$ cat config.mk
export PLATFORM = ihp-sg13g2
export DESIGN_NAME = qdma_h2c_rx_adapter_flat
export DESIGN_NICKNAME = d
export VERILOG_FILES = /design/src/rtl/qdma_h2c_rx_adapter_pkg.sv /design/src/rtl/qdma_h2c_rx_adapter_if.sv /design/src/rtl/qdma_h2c_rx_adapter_skid_buffer.sv /design/src/rtl/qdma_h2c_rx_adapter.sv /design/src/flat_wrapper.sv
export SDC_FILE = /design/constraint.sdc
export NUM_CORES = 2
export LEC_CHECK = 0
export BUFFER_PORTS_ARGS = -buffer_cell sg13g2_buf_1
export CORE_UTILIZATION = 60
export DETAILED_ROUTE_END_ITERATION = 16
export PLACE_DENSITY = 0.95
export RECOVER_POWER = 50
export SLEW_MARGIN = 10
export SYNTH_ARGS = -nofsm -noshare
export SYNTH_HDL_FRONTEND = slang
export SYNTH_SLANG_ARGS = --single-unit
$ cat constraint.sdc
create_clock -name axis_aclk -period 50.3 [get_ports axis_aclk]
set_clock_uncertainty 0.15 [all_clocks]
set_input_delay 5.03 -clock axis_aclk [delete_from_list [all_inputs] [get_ports axis_aclk]]
set_output_delay 5.03 -clock axis_aclk [all_outputs]
set_load 0.05 [all_outputs]
$ cat src/rtl/qdma_h2c_rx_adapter_pkg.sv
// Shared types and widths for the QDMA H2C ingress adapter.
package qdma_adapter_pkg;
  localparam int DATA_WIDTH = 512;
  localparam int KEEP_WIDTH = DATA_WIDTH / 8;
  localparam int MTY_WIDTH  = 6;
  localparam int QID_WIDTH  = 11;

  typedef enum logic [1:0] {IDLE, PASS, DROP, TRUNC} adapter_state_t;

  typedef struct packed {
    logic [DATA_WIDTH-1:0] data;
    logic [KEEP_WIDTH-1:0] keep;
    logic                  last;
    logic                  err;
    logic [QID_WIDTH-1:0]  qid;
  } beat_t;

  // mty counts empty bytes at the top of the beat, so valid bytes sit at the bottom.
  function automatic logic [KEEP_WIDTH-1:0] mty_to_keep(input logic [MTY_WIDTH-1:0] mty);
    return {KEEP_WIDTH{1'b1}} >> mty;
  endfunction
endpackage

$ cat src/rtl/qdma_h2c_rx_adapter_if.sv
// Stream bundles: QDMA H2C ingress (mty framing) and shell-side AXI-Stream (tkeep framing).
interface qdma_h2c_if;
  import qdma_adapter_pkg::*;
  logic [DATA_WIDTH-1:0] tdata;
  logic                  tvalid;
  logic                  tready;
  logic                  tlast;
  logic [MTY_WIDTH-1:0]  tuser_mty;
  logic                  tuser_err;
  logic                  tuser_zero_byte;
  logic [QID_WIDTH-1:0]  tuser_qid;

  modport master (output tdata, tvalid, tlast, tuser_mty, tuser_err, tuser_zero_byte, tuser_qid,
                  input  tready);
  modport slave  (input  tdata, tvalid, tlast, tuser_mty, tuser_err, tuser_zero_byte, tuser_qid,
                  output tready);
endinterface

interface qdma_axis_if;
  import qdma_adapter_pkg::*;
  logic [DATA_WIDTH-1:0] tdata;
  logic [KEEP_WIDTH-1:0] tkeep;
  logic                  tvalid;
  logic                  tready;
  logic                  tlast;
  logic                  tuser_err;
  logic [QID_WIDTH-1:0]  tuser_qid;

  modport master (output tdata, tkeep, tvalid, tlast, tuser_err, tuser_qid, input tready);
  modport slave  (input  tdata, tkeep, tvalid, tlast, tuser_err, tuser_qid, output tready);
endinterface

$ cat src/rtl/qdma_h2c_rx_adapter_skid_buffer.sv
// Two-entry output buffer; in_ready is a flop so downstream ready never reaches upstream combinationally.
module axis_skid_buffer #(
  parameter int WIDTH = 8
) (
  input  logic             clk,
  input  logic             rst,
  input  logic [WIDTH-1:0] in_data,
  input  logic             in_valid,
  output logic             in_ready,
  output logic [WIDTH-1:0] out_data,
  output logic             out_valid,
  input  logic             out_ready
);
  logic [WIDTH-1:0] ent0, ent1;
  logic             wr_ptr, rd_ptr;
  logic [1:0]       cnt, cnt_nxt;
  logic             push, pop;

  assign push      = in_valid & in_ready;
  assign pop       = out_valid & out_ready;
  assign out_valid = (cnt != 2'd0);
  assign out_data  = rd_ptr ? ent1 : ent0;

  always_comb begin
    cnt_nxt = cnt;
    case ({push, pop})
      2'b10:   cnt_nxt = cnt + 2'd1;
      2'b01:   cnt_nxt = cnt - 2'd1;
      default: cnt_nxt = cnt;
    endcase
  end

  always_ff @(posedge clk or posedge rst) begin
    if (rst) begin
      cnt      <= 2'd0;
      wr_ptr   <= 1'b0;
      rd_ptr   <= 1'b0;
      in_ready <= 1'b0;
      ent0     <= '0;
      ent1     <= '0;
    end else begin
      cnt      <= cnt_nxt;
      in_ready <= (cnt_nxt != 2'd2);
      if (push) begin
        wr_ptr <= ~wr_ptr;
        if (wr_ptr) ent1 <= in_data;
        else        ent0 <= in_data;
      end
      if (pop) rd_ptr <= ~rd_ptr;
    end
  end
endmodule

$ cat src/rtl/qdma_h2c_rx_adapter.sv
// QDMA H2C ingress: mty->tkeep, whole-packet drop at SOP, truncation at MAX_BEATS, saturating stats.
module qdma_h2c_rx_adapter
  import qdma_adapter_pkg::*;
#(
  parameter int MAX_BEATS = 24
) (
  input  logic        axis_aclk,
  input  logic        axis_rst,
  input  logic        cfg_enable,
  qdma_h2c_if.slave   s_axis,
  qdma_axis_if.master m_axis,
  output logic [31:0] stat_pkt_in,
  output logic [31:0] stat_pkt_drop
);
  localparam int               CNT_W    = $clog2(MAX_BEATS + 1);
  localparam logic [CNT_W-1:0] MAX_CNT  = CNT_W'(MAX_BEATS);
  localparam logic [KEEP_WIDTH-1:0] KEEP_ALL = '1;

  adapter_state_t       state, state_n;
  logic [CNT_W-1:0]     beat_cnt, beat_cnt_n;
  logic                 err_q, err_n;
  logic [QID_WIDTH-1:0] qid_q, qid_n;
  logic                 acc, sop_drop, skid_rdy, fwd_vld, in_inc, drop_inc, pass_err;
  logic [KEEP_WIDTH-1:0] last_keep;
  beat_t                fwd_beat, out_beat;

  // Discarding states sink beats unconditionally; they never touch the buffer.
  assign s_axis.tready = (state == DROP || state == TRUNC) ? 1'b1 : skid_rdy;
  assign acc       = s_axis.tvalid & s_axis.tready;
  assign sop_drop  = s_axis.tuser_err | s_axis.tuser_zero_byte | ~cfg_enable;
  assign last_keep = mty_to_keep(s_axis.tuser_mty);
  assign pass_err  = err_q | s_axis.tuser_err;

  always_comb begin
    state_n       = state;
    beat_cnt_n    = beat_cnt;
    err_n         = err_q;
    qid_n         = qid_q;
    fwd_vld       = 1'b0;
    in_inc        = 1'b0;
    drop_inc      = 1'b0;
    fwd_beat.data = s_axis.tdata;
    fwd_beat.keep = KEEP_ALL;
    fwd_beat.last = 1'b0;
    fwd_beat.err  = 1'b0;
    fwd_beat.qid  = qid_q;
    case (state)
      IDLE: if (acc) begin
        in_inc = 1'b1;
        if (sop_drop) begin
          drop_inc = 1'b1;
          state_n  = s_axis.tlast ? IDLE : DROP;
        end else begin
          fwd_vld      = 1'b1;
          qid_n        = s_axis.tuser_qid;
          fwd_beat.qid = s_axis.tuser_qid;
          beat_cnt_n   = CNT_W'(1);
          err_n        = 1'b0;
          if (s_axis.tlast) begin
            fwd_beat.last = 1'b1;
            fwd_beat.keep = last_keep;
          end else begin
            state_n = PASS;
          end
        end
      end
      PASS: if (acc) begin
        fwd_vld    = 1'b1;
        beat_cnt_n = beat_cnt + CNT_W'(1);
        err_n      = pass_err;
        // Real tlast wins over truncation when both land on the same beat.
        if (s_axis.tlast) begin
          fwd_beat.last = 1'b1;
          fwd_beat.keep = last_keep;
          fwd_beat.err  = pass_err;
          err_n         = 1'b0;
          state_n       = IDLE;
        end else if (beat_cnt_n == MAX_CNT) begin
          fwd_beat.last = 1'b1;
          fwd_beat.err  = 1'b1;
          err_n         = 1'b0;
          state_n       = TRUNC;
        end
      end
      default: if (acc && s_axis.tlast) state_n = IDLE;
    endcase
  end

  always_ff @(posedge axis_aclk or posedge axis_rst) begin
    if (axis_rst) begin
      state         <= IDLE;
      beat_cnt      <= '0;
      err_q         <= 1'b0;
      qid_q         <= '0;
      stat_pkt_in   <= '0;
      stat_pkt_drop <= '0;
    end else begin
      state    <= state_n;
      beat_cnt <= beat_cnt_n;
      err_q    <= err_n;
      qid_q    <= qid_n;
      if (in_inc && stat_pkt_in != '1)     stat_pkt_in   <= stat_pkt_in + 32'd1;
      if (drop_inc && stat_pkt_drop != '1) stat_pkt_drop <= stat_pkt_drop + 32'd1;
    end
  end

  axis_skid_buffer #(.WIDTH($bits(beat_t))) u_skid (
    .clk       (axis_aclk),
    .rst       (axis_rst),
    .in_data   (fwd_beat),
    .in_valid  (fwd_vld),
    .in_ready  (skid_rdy),
    .out_data  (out_beat),
    .out_valid (m_axis.tvalid),
    .out_ready (m_axis.tready)
  );

  assign m_axis.tdata     = out_beat.data;
  assign m_axis.tkeep     = out_beat.keep;
  assign m_axis.tlast     = out_beat.last;
  assign m_axis.tuser_err = out_beat.err;
  assign m_axis.tuser_qid = out_beat.qid;
endmodule
$ cat src/flat_wrapper.sv
// flat-port wrapper written by rule: the top's interface ports become plain ports
module qdma_h2c_rx_adapter_flat import qdma_adapter_pkg::*;
#(
  parameter int MAX_BEATS = 24
)
  (axis_aclk, axis_rst, cfg_enable, stat_pkt_in, stat_pkt_drop, s_axis_tdata, s_axis_tvalid, s_axis_tlast, s_axis_tuser_mty, s_axis_tuser_err, s_axis_tuser_zero_byte, s_axis_tuser_qid, s_axis_tready, m_axis_tdata, m_axis_tkeep, m_axis_tvalid, m_axis_tlast, m_axis_tuser_err, m_axis_tuser_qid, m_axis_tready);
  qdma_h2c_if s_axis_i ();
  qdma_axis_if m_axis_i ();
  input  logic axis_aclk;
  input  logic axis_rst;
  input  logic cfg_enable;
  output logic [31:0] stat_pkt_in;
  output logic [31:0] stat_pkt_drop;
  input wire logic [$bits(s_axis_i.tdata)-1:0] s_axis_tdata;
  input wire logic [$bits(s_axis_i.tvalid)-1:0] s_axis_tvalid;
  input wire logic [$bits(s_axis_i.tlast)-1:0] s_axis_tlast;
  input wire logic [$bits(s_axis_i.tuser_mty)-1:0] s_axis_tuser_mty;
  input wire logic [$bits(s_axis_i.tuser_err)-1:0] s_axis_tuser_err;
  input wire logic [$bits(s_axis_i.tuser_zero_byte)-1:0] s_axis_tuser_zero_byte;
  input wire logic [$bits(s_axis_i.tuser_qid)-1:0] s_axis_tuser_qid;
  output wire logic [$bits(s_axis_i.tready)-1:0] s_axis_tready;
  output wire logic [$bits(m_axis_i.tdata)-1:0] m_axis_tdata;
  output wire logic [$bits(m_axis_i.tkeep)-1:0] m_axis_tkeep;
  output wire logic [$bits(m_axis_i.tvalid)-1:0] m_axis_tvalid;
  output wire logic [$bits(m_axis_i.tlast)-1:0] m_axis_tlast;
  output wire logic [$bits(m_axis_i.tuser_err)-1:0] m_axis_tuser_err;
  output wire logic [$bits(m_axis_i.tuser_qid)-1:0] m_axis_tuser_qid;
  input wire logic [$bits(m_axis_i.tready)-1:0] m_axis_tready;
  assign s_axis_i.tdata = s_axis_tdata;
  assign s_axis_i.tvalid = s_axis_tvalid;
  assign s_axis_i.tlast = s_axis_tlast;
  assign s_axis_i.tuser_mty = s_axis_tuser_mty;
  assign s_axis_i.tuser_err = s_axis_tuser_err;
  assign s_axis_i.tuser_zero_byte = s_axis_tuser_zero_byte;
  assign s_axis_i.tuser_qid = s_axis_tuser_qid;
  assign s_axis_tready = s_axis_i.tready;
  assign m_axis_tdata = m_axis_i.tdata;
  assign m_axis_tkeep = m_axis_i.tkeep;
  assign m_axis_tvalid = m_axis_i.tvalid;
  assign m_axis_tlast = m_axis_i.tlast;
  assign m_axis_tuser_err = m_axis_i.tuser_err;
  assign m_axis_tuser_qid = m_axis_i.tuser_qid;
  assign m_axis_i.tready = m_axis_tready;
  qdma_h2c_rx_adapter #(.MAX_BEATS(MAX_BEATS)) u_core (.axis_aclk(axis_aclk), .axis_rst(axis_rst), .cfg_enable(cfg_enable), .s_axis(s_axis_i), .m_axis(m_axis_i), .stat_pkt_in(stat_pkt_in), .stat_pkt_drop(stat_pkt_drop));
endmodule
$ cat ihp-sg13g2_excerpts/config.mk
# Some lines of ihp-sg13g2/config.mk
# A value set with ?= is a default, which the design's own settings replace.
export DONT_USE_CELLS += \
sg13g2_lgcp_1 \
sg13g2_sighold \
sg13g2_slgcp_1 \
sg13g2_dfrbp_2
export MIN_ROUTING_LAYER    ?= Metal2
export MAX_ROUTING_LAYER    ?= Metal5
$ cat ihp-sg13g2_excerpts/tech.lef
# Some lines of ihp-sg13g2/lef/sg13g2_tech.lef
LAYER Metal2
  TYPE ROUTING ;
  DIRECTION VERTICAL ;
  PITCH 0.48 ;
  WIDTH 0.20 ;
END Metal2
LAYER Metal3
  TYPE ROUTING ;
  DIRECTION HORIZONTAL ;
  PITCH 0.42 ;
  WIDTH 0.20 ;
END Metal3
LAYER Metal4
  TYPE ROUTING ;
  DIRECTION VERTICAL ;
  PITCH 0.48 ;
  WIDTH 0.20 ;
END Metal4
LAYER Metal5
  TYPE ROUTING ;
  DIRECTION HORIZONTAL ;
  PITCH 0.42 ;
  WIDTH 0.20 ;
END Metal5
# Some lines of ihp-sg13g2/lef/sg13g2_stdcell.lef
SITE CoreSite
  CLASS CORE ;
  SIZE 0.48 BY 3.78 ;
END CoreSite
$ cat ihp-sg13g2_excerpts/setRC.tcl
# Some lines of ihp-sg13g2/setRC.tcl
# Resistance in kohm and capacitance in pF, per um of wire. Final timing uses extracted values instead.
set_layer_rc -layer Metal2 -resistance 2.53519E-03 -capacitance 1.69121E-04
set_layer_rc -layer Metal3 -resistance 1.54329E-03 -capacitance 1.82832E-04
set_layer_rc -layer Metal4 -resistance 6.31424E-04 -capacitance 1.66454E-04
set_layer_rc -layer Metal5 -resistance 6.84051E-04 -capacitance 8.57431E-05
set_wire_rc -signal -resistance 2.07259E-03 -capacitance 1.73072E-04
set_wire_rc -clock -resistance 2.48603E-03 -capacitance 1.44812E-04
$ cat ihp-sg13g2_excerpts/cells.lib
/* Parts of the Liberty data used for synthesis and timing (excerpt, values as in the source).
   Cells: for some kinds of gate, the type with the most instances after synthesis. Some cells of
   the worst setup path after synthesis are included. Some of that path's arcs have their delay
   table, with only the index points near the path's slews and loads. Everything else is left out.
   */
/* ihp-sg13g2/lib/sg13g2_stdcell_typ_1p20V_25C.lib */
library (sg13g2_stdcell_typ_1p20V_25C) {
  delay_model : table_lookup;
  capacitive_load_unit (1,pf);
  leakage_power_unit : "1pW";
  time_unit : "1ns";
  voltage_unit : "1V";
  nom_temperature : 25;
  nom_voltage : 1.2;
  operating_conditions (sg13g2_stdcell_typ_1p20V_25C) {
    process : 1;
    temperature : 25;
    voltage : 1.2;
  }
  lu_table_template (TIMING_DELAY_7x7ds1) {
    variable_1 : input_net_transition;
    variable_2 : total_output_net_capacitance;
  }
  cell (sg13g2_buf_1) {
    area : 7.2576;
    pin (X) {
      direction : "output";
      function : "A";
      timing () {
        related_pin : "A";
        timing_sense : positive_unate;
        timing_type : combinational;
        cell_fall (TIMING_DELAY_7x7ds1) {
          index_1 ("0.0186, 0.0966");
          index_2 ("0.001, 0.0234, 0.039, 0.0648");
          values ( \
            "0.0526983, 0.107891, 0.142774, 0.200168", \
            "0.0854813, 0.142136, 0.177085, 0.234525" \
          );
        }
      }
    }
    pin (A) {
      direction : "input";
      capacitance : 0.00226339;
    }
  }
  cell (sg13g2_buf_2) {
    area : 9.072;
    pin (X) {
      direction : "output";
      function : "A";
      timing () {
        related_pin : "A";
        timing_sense : positive_unate;
        timing_type : combinational;
        cell_fall (TIMING_DELAY_7x7ds1) {
          index_1 ("0.0186, 0.0966, 0.174, 0.3294");
          index_2 ("0.001, 0.0468");
          values ( \
            "0.0610477, 0.122568", \
            "0.0973287, 0.160149", \
            "0.121182, 0.185907", \
            "0.154834, 0.224317" \
          );
        }
      }
    }
    pin (A) {
      direction : "input";
      capacitance : 0.00261926;
    }
  }
  cell (sg13g2_buf_4) {
    area : 14.5152;
    cell_leakage_power : 337.354;
    pin (X) {
      direction : "output";
      function : "A";
    }
    pin (A) {
      direction : "input";
      capacitance : 0.00370215;
    }
  }
  cell (sg13g2_dfrbpq_1) {
    area : 48.9888;
    cell_leakage_power : 510.516;
    pin (Q) {
      direction : "output";
      function : "IQ";
      timing () {
        related_pin : "CLK";
        timing_sense : non_unate;
        timing_type : rising_edge;
        cell_fall (TIMING_DELAY_7x7ds1) {
          index_1 ("0.0186, 0.0966, 0.174");
          index_2 ("0.001, 0.0234");
          values ( \
            "0.154285, 0.209118", \
            "0.191894, 0.246853", \
            "0.217177, 0.272107" \
          );
        }
      }
    }
    pin (CLK) {
      direction : "input";
      capacitance : 0.00276968;
    }
    pin (D) {
      direction : "input";
      capacitance : 0.00141962;
    }
    pin (RESET_B) {
      direction : "input";
      capacitance : 0.00508666;
    }
    ff (IQ,IQN) {
      clear : "RESET_B'";
      clocked_on : "CLK";
      next_state : "D";
    }
  }
  cell (sg13g2_mux2_1) {
    area : 18.144;
    cell_leakage_power : 246.339;
    pin (X) {
      direction : "output";
      function : "(!S*A0)+(S*A1)";
    }
    pin (A0) {
      direction : "input";
      capacitance : 0.00278055;
    }
    pin (A1) {
      direction : "input";
      capacitance : 0.00288461;
    }
    pin (S) {
      direction : "input";
      capacitance : 0.00505031;
    }
  }
  cell (sg13g2_nand2_1) {
    area : 7.2576;
    cell_leakage_power : 81.2456;
    pin (Y) {
      direction : "output";
      function : "!(A*B)";
    }
    pin (A) {
      direction : "input";
      capacitance : 0.00288593;
    }
    pin (B) {
      direction : "input";
      capacitance : 0.00297812;
    }
  }
  cell (sg13g2_o21ai_1) {
    area : 9.072;
    cell_leakage_power : 126.64;
    pin (Y) {
      direction : "output";
      function : "!((A1+A2)*B1)";
      timing () {
        related_pin : "A2";
        timing_sense : negative_unate;
        timing_type : combinational;
        cell_rise (TIMING_DELAY_7x7ds1) {
          index_1 ("0.0186, 0.0966");
          index_2 ("0.039, 0.0648");
          values ( \
            "0.323736, 0.501108", \
            "0.359716, 0.537206" \
          );
        }
      }
    }
    pin (A1) {
      direction : "input";
      capacitance : 0.00337155;
    }
    pin (A2) {
      direction : "input";
      capacitance : 0.0033406;
    }
    pin (B1) {
      direction : "input";
      capacitance : 0.00320963;
    }
  }
}
* The excerpt's cells in the synthesized netlist *
cells by type
  library cell                   number  area of all instances (µm²)
  mux2_1                         1678    30445.6
  dfrbpq_1                       1266    62019.8
  buf_4                          124     1799.9
  nand2_1                        118     856.4
  o21ai_1                        106     961.6
  buf_1                          106     769.3
  buf_2                          76      689.5
  types not in the excerpt (27)  403     4170.7
  all cells                      3877    101712.8

* Slew, load and delay along the worst setup path after synthesis *
Ideal clock, no wire load.

start of the path
  path type = flip-flop to output port
  clock arrival at the launching flip-flop = 0.0000 ns

arcs
  library cell  timing arc  transitions  input transition (ns)  load capacitance (pF)  arc delay (ns)
  dfrbpq_1      CLK->Q      rise->fall   0.0000                 0.0026                 0.1492
  buf_2         A->X        fall->fall   0.0190                 0.0112                 0.0749
  buf_1         A->X        fall->fall   0.0305                 0.0156                 0.0939
  buf_1         A->X        fall->fall   0.0573                 0.0476                 0.1790
  buf_2         A->X        fall->fall   0.1523                 0.0340                 0.1607
  o21ai_1       A2->Y       fall->rise   0.0663                 0.0500                 0.4214

end of the path
  data arrival time = 1.0791 ns
  data required time = 45.1200 ns
  slack = 44.0409 ns

==> impl_metrics.ini <==
[outcome]
result_of_the_run = finished, violations left
violations = fanout limit

[floorplan]
tapcells = 0
core_mm2 = 0.168
die_height_um = 447
placementRows = 108
die-area_mm2 = 0.200
initial_core_util_pct = 60.6
die_x_um = 447
ios = 1192

[power]
p_leak_nw = 4190
total_power_w = 0.00465
p_per_area_mw_per_mm2 = 38.7
max-vdd-ir-drop_mv = 0.919

[synth]
synth_cell_type_count = 34
postSynth.topFlopCell = dfrbpq_1
synthCells = 3877
ys_seq_elements = 1266
total_nets_after_synthesis = 4414
synthesis.area_mm2 = 0.102
seq_area_frac_synth_pct = 61.0
synth.avg_cell_area_um2 = 26.2
ys_warn_count = 1

[place]
placed_cells = 5272
io_buffers = 1191
place_ws_ps = 41810
detailed_place.area_mm2 = 0.111
post-dp-hpwl_mm = 189
gpl.final_weighted_congestion = 0.645

[setup_path]
setup.worst_path.start_class = flip-flop
worst_path_largest_cell_delay_ps = 280
timing.critical_path.fanout_max = 8
critPathArrivalTime_ps = 3550
critical_path.cell_chain = buf_1, buf_1, buf_1, buf_1, buf_1, buf_1, buf_1, buf_1, buf_1, buf_1, mux2_1, buf_1
critPathSlowestCell = buf_1
path_class = flip-flop to output port
critPathRequiredTime_ps = 45120
cpMostUsedCell = buf_1
cp_capture_type = output port

[drt]
wl_per_cell_um = 47.9
totalWireLength_mm = 263
drt_first_pass_iters = 6
violation_count_after_the_first_detailed_routing_iteration = 3982
antenna_left = 0
drc = 0
vias_per_cell = 7.51
dr_total_vias = 41200

[cells_and_area]
nNetsFinal = 6019
finalNonFillerCells = 5485
layout_common_cells = buf_1 (1713), mux2_1 (1678), dfrbpq_1 (1266), buf_16 (209), nand2_1 (118)
layout-drive-gt1-share_pct = 3.92
layout_commonest_cell = buf_1
area_delta_synth_final_pct = 18.1
stdcell_area_mm2 = 0.120

[clock_network]
cts-root-to-sink-buffers = 4
num_cts_buffers = 208
cts-hold-fix-buffers = 0
post_cts_resize_count = 0
cts.repair_timing.setup_buffer_count = 0
skew_pair_late_insertion_delay_ps = 420
clock_tree_root_driver_cell = buf_16
numClockSinks = 1266
h_tree_level_count = 5
cts_tree = done
worst_setup_hold_path_clk_slew_ps = 20

[grt]
grt_max_degree = 17
global_route_wire_length_before_repair_mm = 375
global_router_s_overall_resource_usage_pct = 16.4
number_of_antenna_violations_at_the_first_check_in_global_routing = 3
grt.overflow.total = 0
vias_in_the_first_global_route = 41600

[timing]
count_of_endpoints_failing_setup_in_the_final_report = 0
max-slew-margin-rel_pct = 62.4
post-route-min-period_ps = 8730
setup-tns-final_ps = 0
fanout_violations = 1
fin_ws_ps = 41570
grt_setup_unrepaired = no
finalCritPeriodShare_pct = 17.4
final_max_slew_viol_count = 0
hold_viol_final = 0
maxClockFrequency_ghz = 0.115
timing_worst_slew_pin_value_ps = 942

[worst_hold_path]
hp-class = flip-flop to flip-flop

[job]
cap_violations = 0
## metrics by stage
step / util, % / hold slack, ps
6_report: 71.5 / 137
5_1_grt: 71.5 / 145
4_1_cts: 71.5 / 134
3_5_place_dp: 65.9 / 126
3_3_place_gp: 65.9 / 121
2_1_floorplan: - / 112
## cell usage after synthesis, types with 8 or more instances
| master | instances | area (µm²) |
|---|---|---|
| nor2_1 | 69 | 501 |
| nand3_1 | 34 | 308 |
| buf_2 | 76 | 689 |
| buf_4 | 124 | 1800 |
| nor4_1 | 9 | 98.0 |
| and4_1 | 9 | 131 |
| dfrbpq_1 | 1266 | 62000 |
| nor3_1 | 13 | 118 |
| buf_1 | 106 | 769 |
| nor2b_1 | 8 | 72.6 |
| nand2_1 | 118 | 856 |
| a22oi_1 | 16 | 174 |
| nand4_1 | 33 | 359 |
| mux2_1 | 1678 | 30400 |
| a21oi_1 | 54 | 490 |
| and3_1 | 8 | 102 |
| o21ai_1 | 106 | 962 |
| xnor2_1 | 48 | 697 |
| inv_1 | 31 | 169 |
| nand2b_1 | 12 | 109 |
| buf_8 | 12 | 283 |
| and2_1 | 13 | 118 |
## path summary, 6_finish.rpt
kind | endpoint | start | cells after the start | slack (ps)
max | m_axis_tdata[305] | u_core.u_skid.rd_ptr | 12 | 41570
min | u_core.u_skid.ent1[63] | u_core.u_skid.ent1[63] | 2 | 140
max reg2reg | u_core.u_skid.ent0[393] | u_core.state[1] | 12 | 46190
min reg2reg | u_core.u_skid.ent1[63] | u_core.u_skid.ent1[63] | 2 | 140
max in group asynchronous | u_core.u_skid.ent0[404] | axis_rst | 11 | 42830
min in group asynchronous | u_core.stat_pkt_drop[15] | axis_rst | 2 | 4840
## flip-flops by register name, indices dropped and copies added, names as in the netlist
signal and flops:
u_core.stat_pkt_in 32, u_core.u_skid.ent1 589, u_core.u_skid.ent0 589, u_core.u_skid.wr_ptr 1
u_core.err_q 1, u_core.beat_cnt 5, u_core.stat_pkt_drop 32, u_core.state 2
u_core.u_skid.in_ready 1, u_core.u_skid.cnt 2, u_core.u_skid.rd_ptr 1, u_core.qid_q 11
## area by class of cell
type,count,area (µm²)
fill,5647,47800
clock inverter,3,21.8
antenna,1,5.44
timing repair buffer,1713,12400
inverter,31,169
clock buffer,209,9480
sequential,1266,62000
multi-input combinational,2262,36000
## power by group
group | internal (W) | switching [W]
Clock | 0.000605 | 0.000314
Sequential | 0.00199 | 0.000190
Combinational | 0.000541 | 0.00100
## critical path: cells and delay by family (launching register included)
kind | cells | cell delay (ps)
muxes | 1 | 210
DFF | 1 | 210
buffers and inverters | 11 | 2690
## per-layer routing
metal / vias up / GRT usage, % / wire (µm)
Metal4: 65 / 2.18 / 21600
Metal1: 18000 / - / -
Metal5: - / 0.189 / 1090
Metal2: 20700 / 41.0 / 131000
Metal3: 2429 / 24.1 / 109000
## cell families after synthesis
group,share of synthesized area (%)
compound gates,1.69
flops,61.0
xor+xnor,0.742
mux,29.9
simple gates,3.01
buf+inv,3.65
No activity file was read; power rests on OpenSTA's default activity.
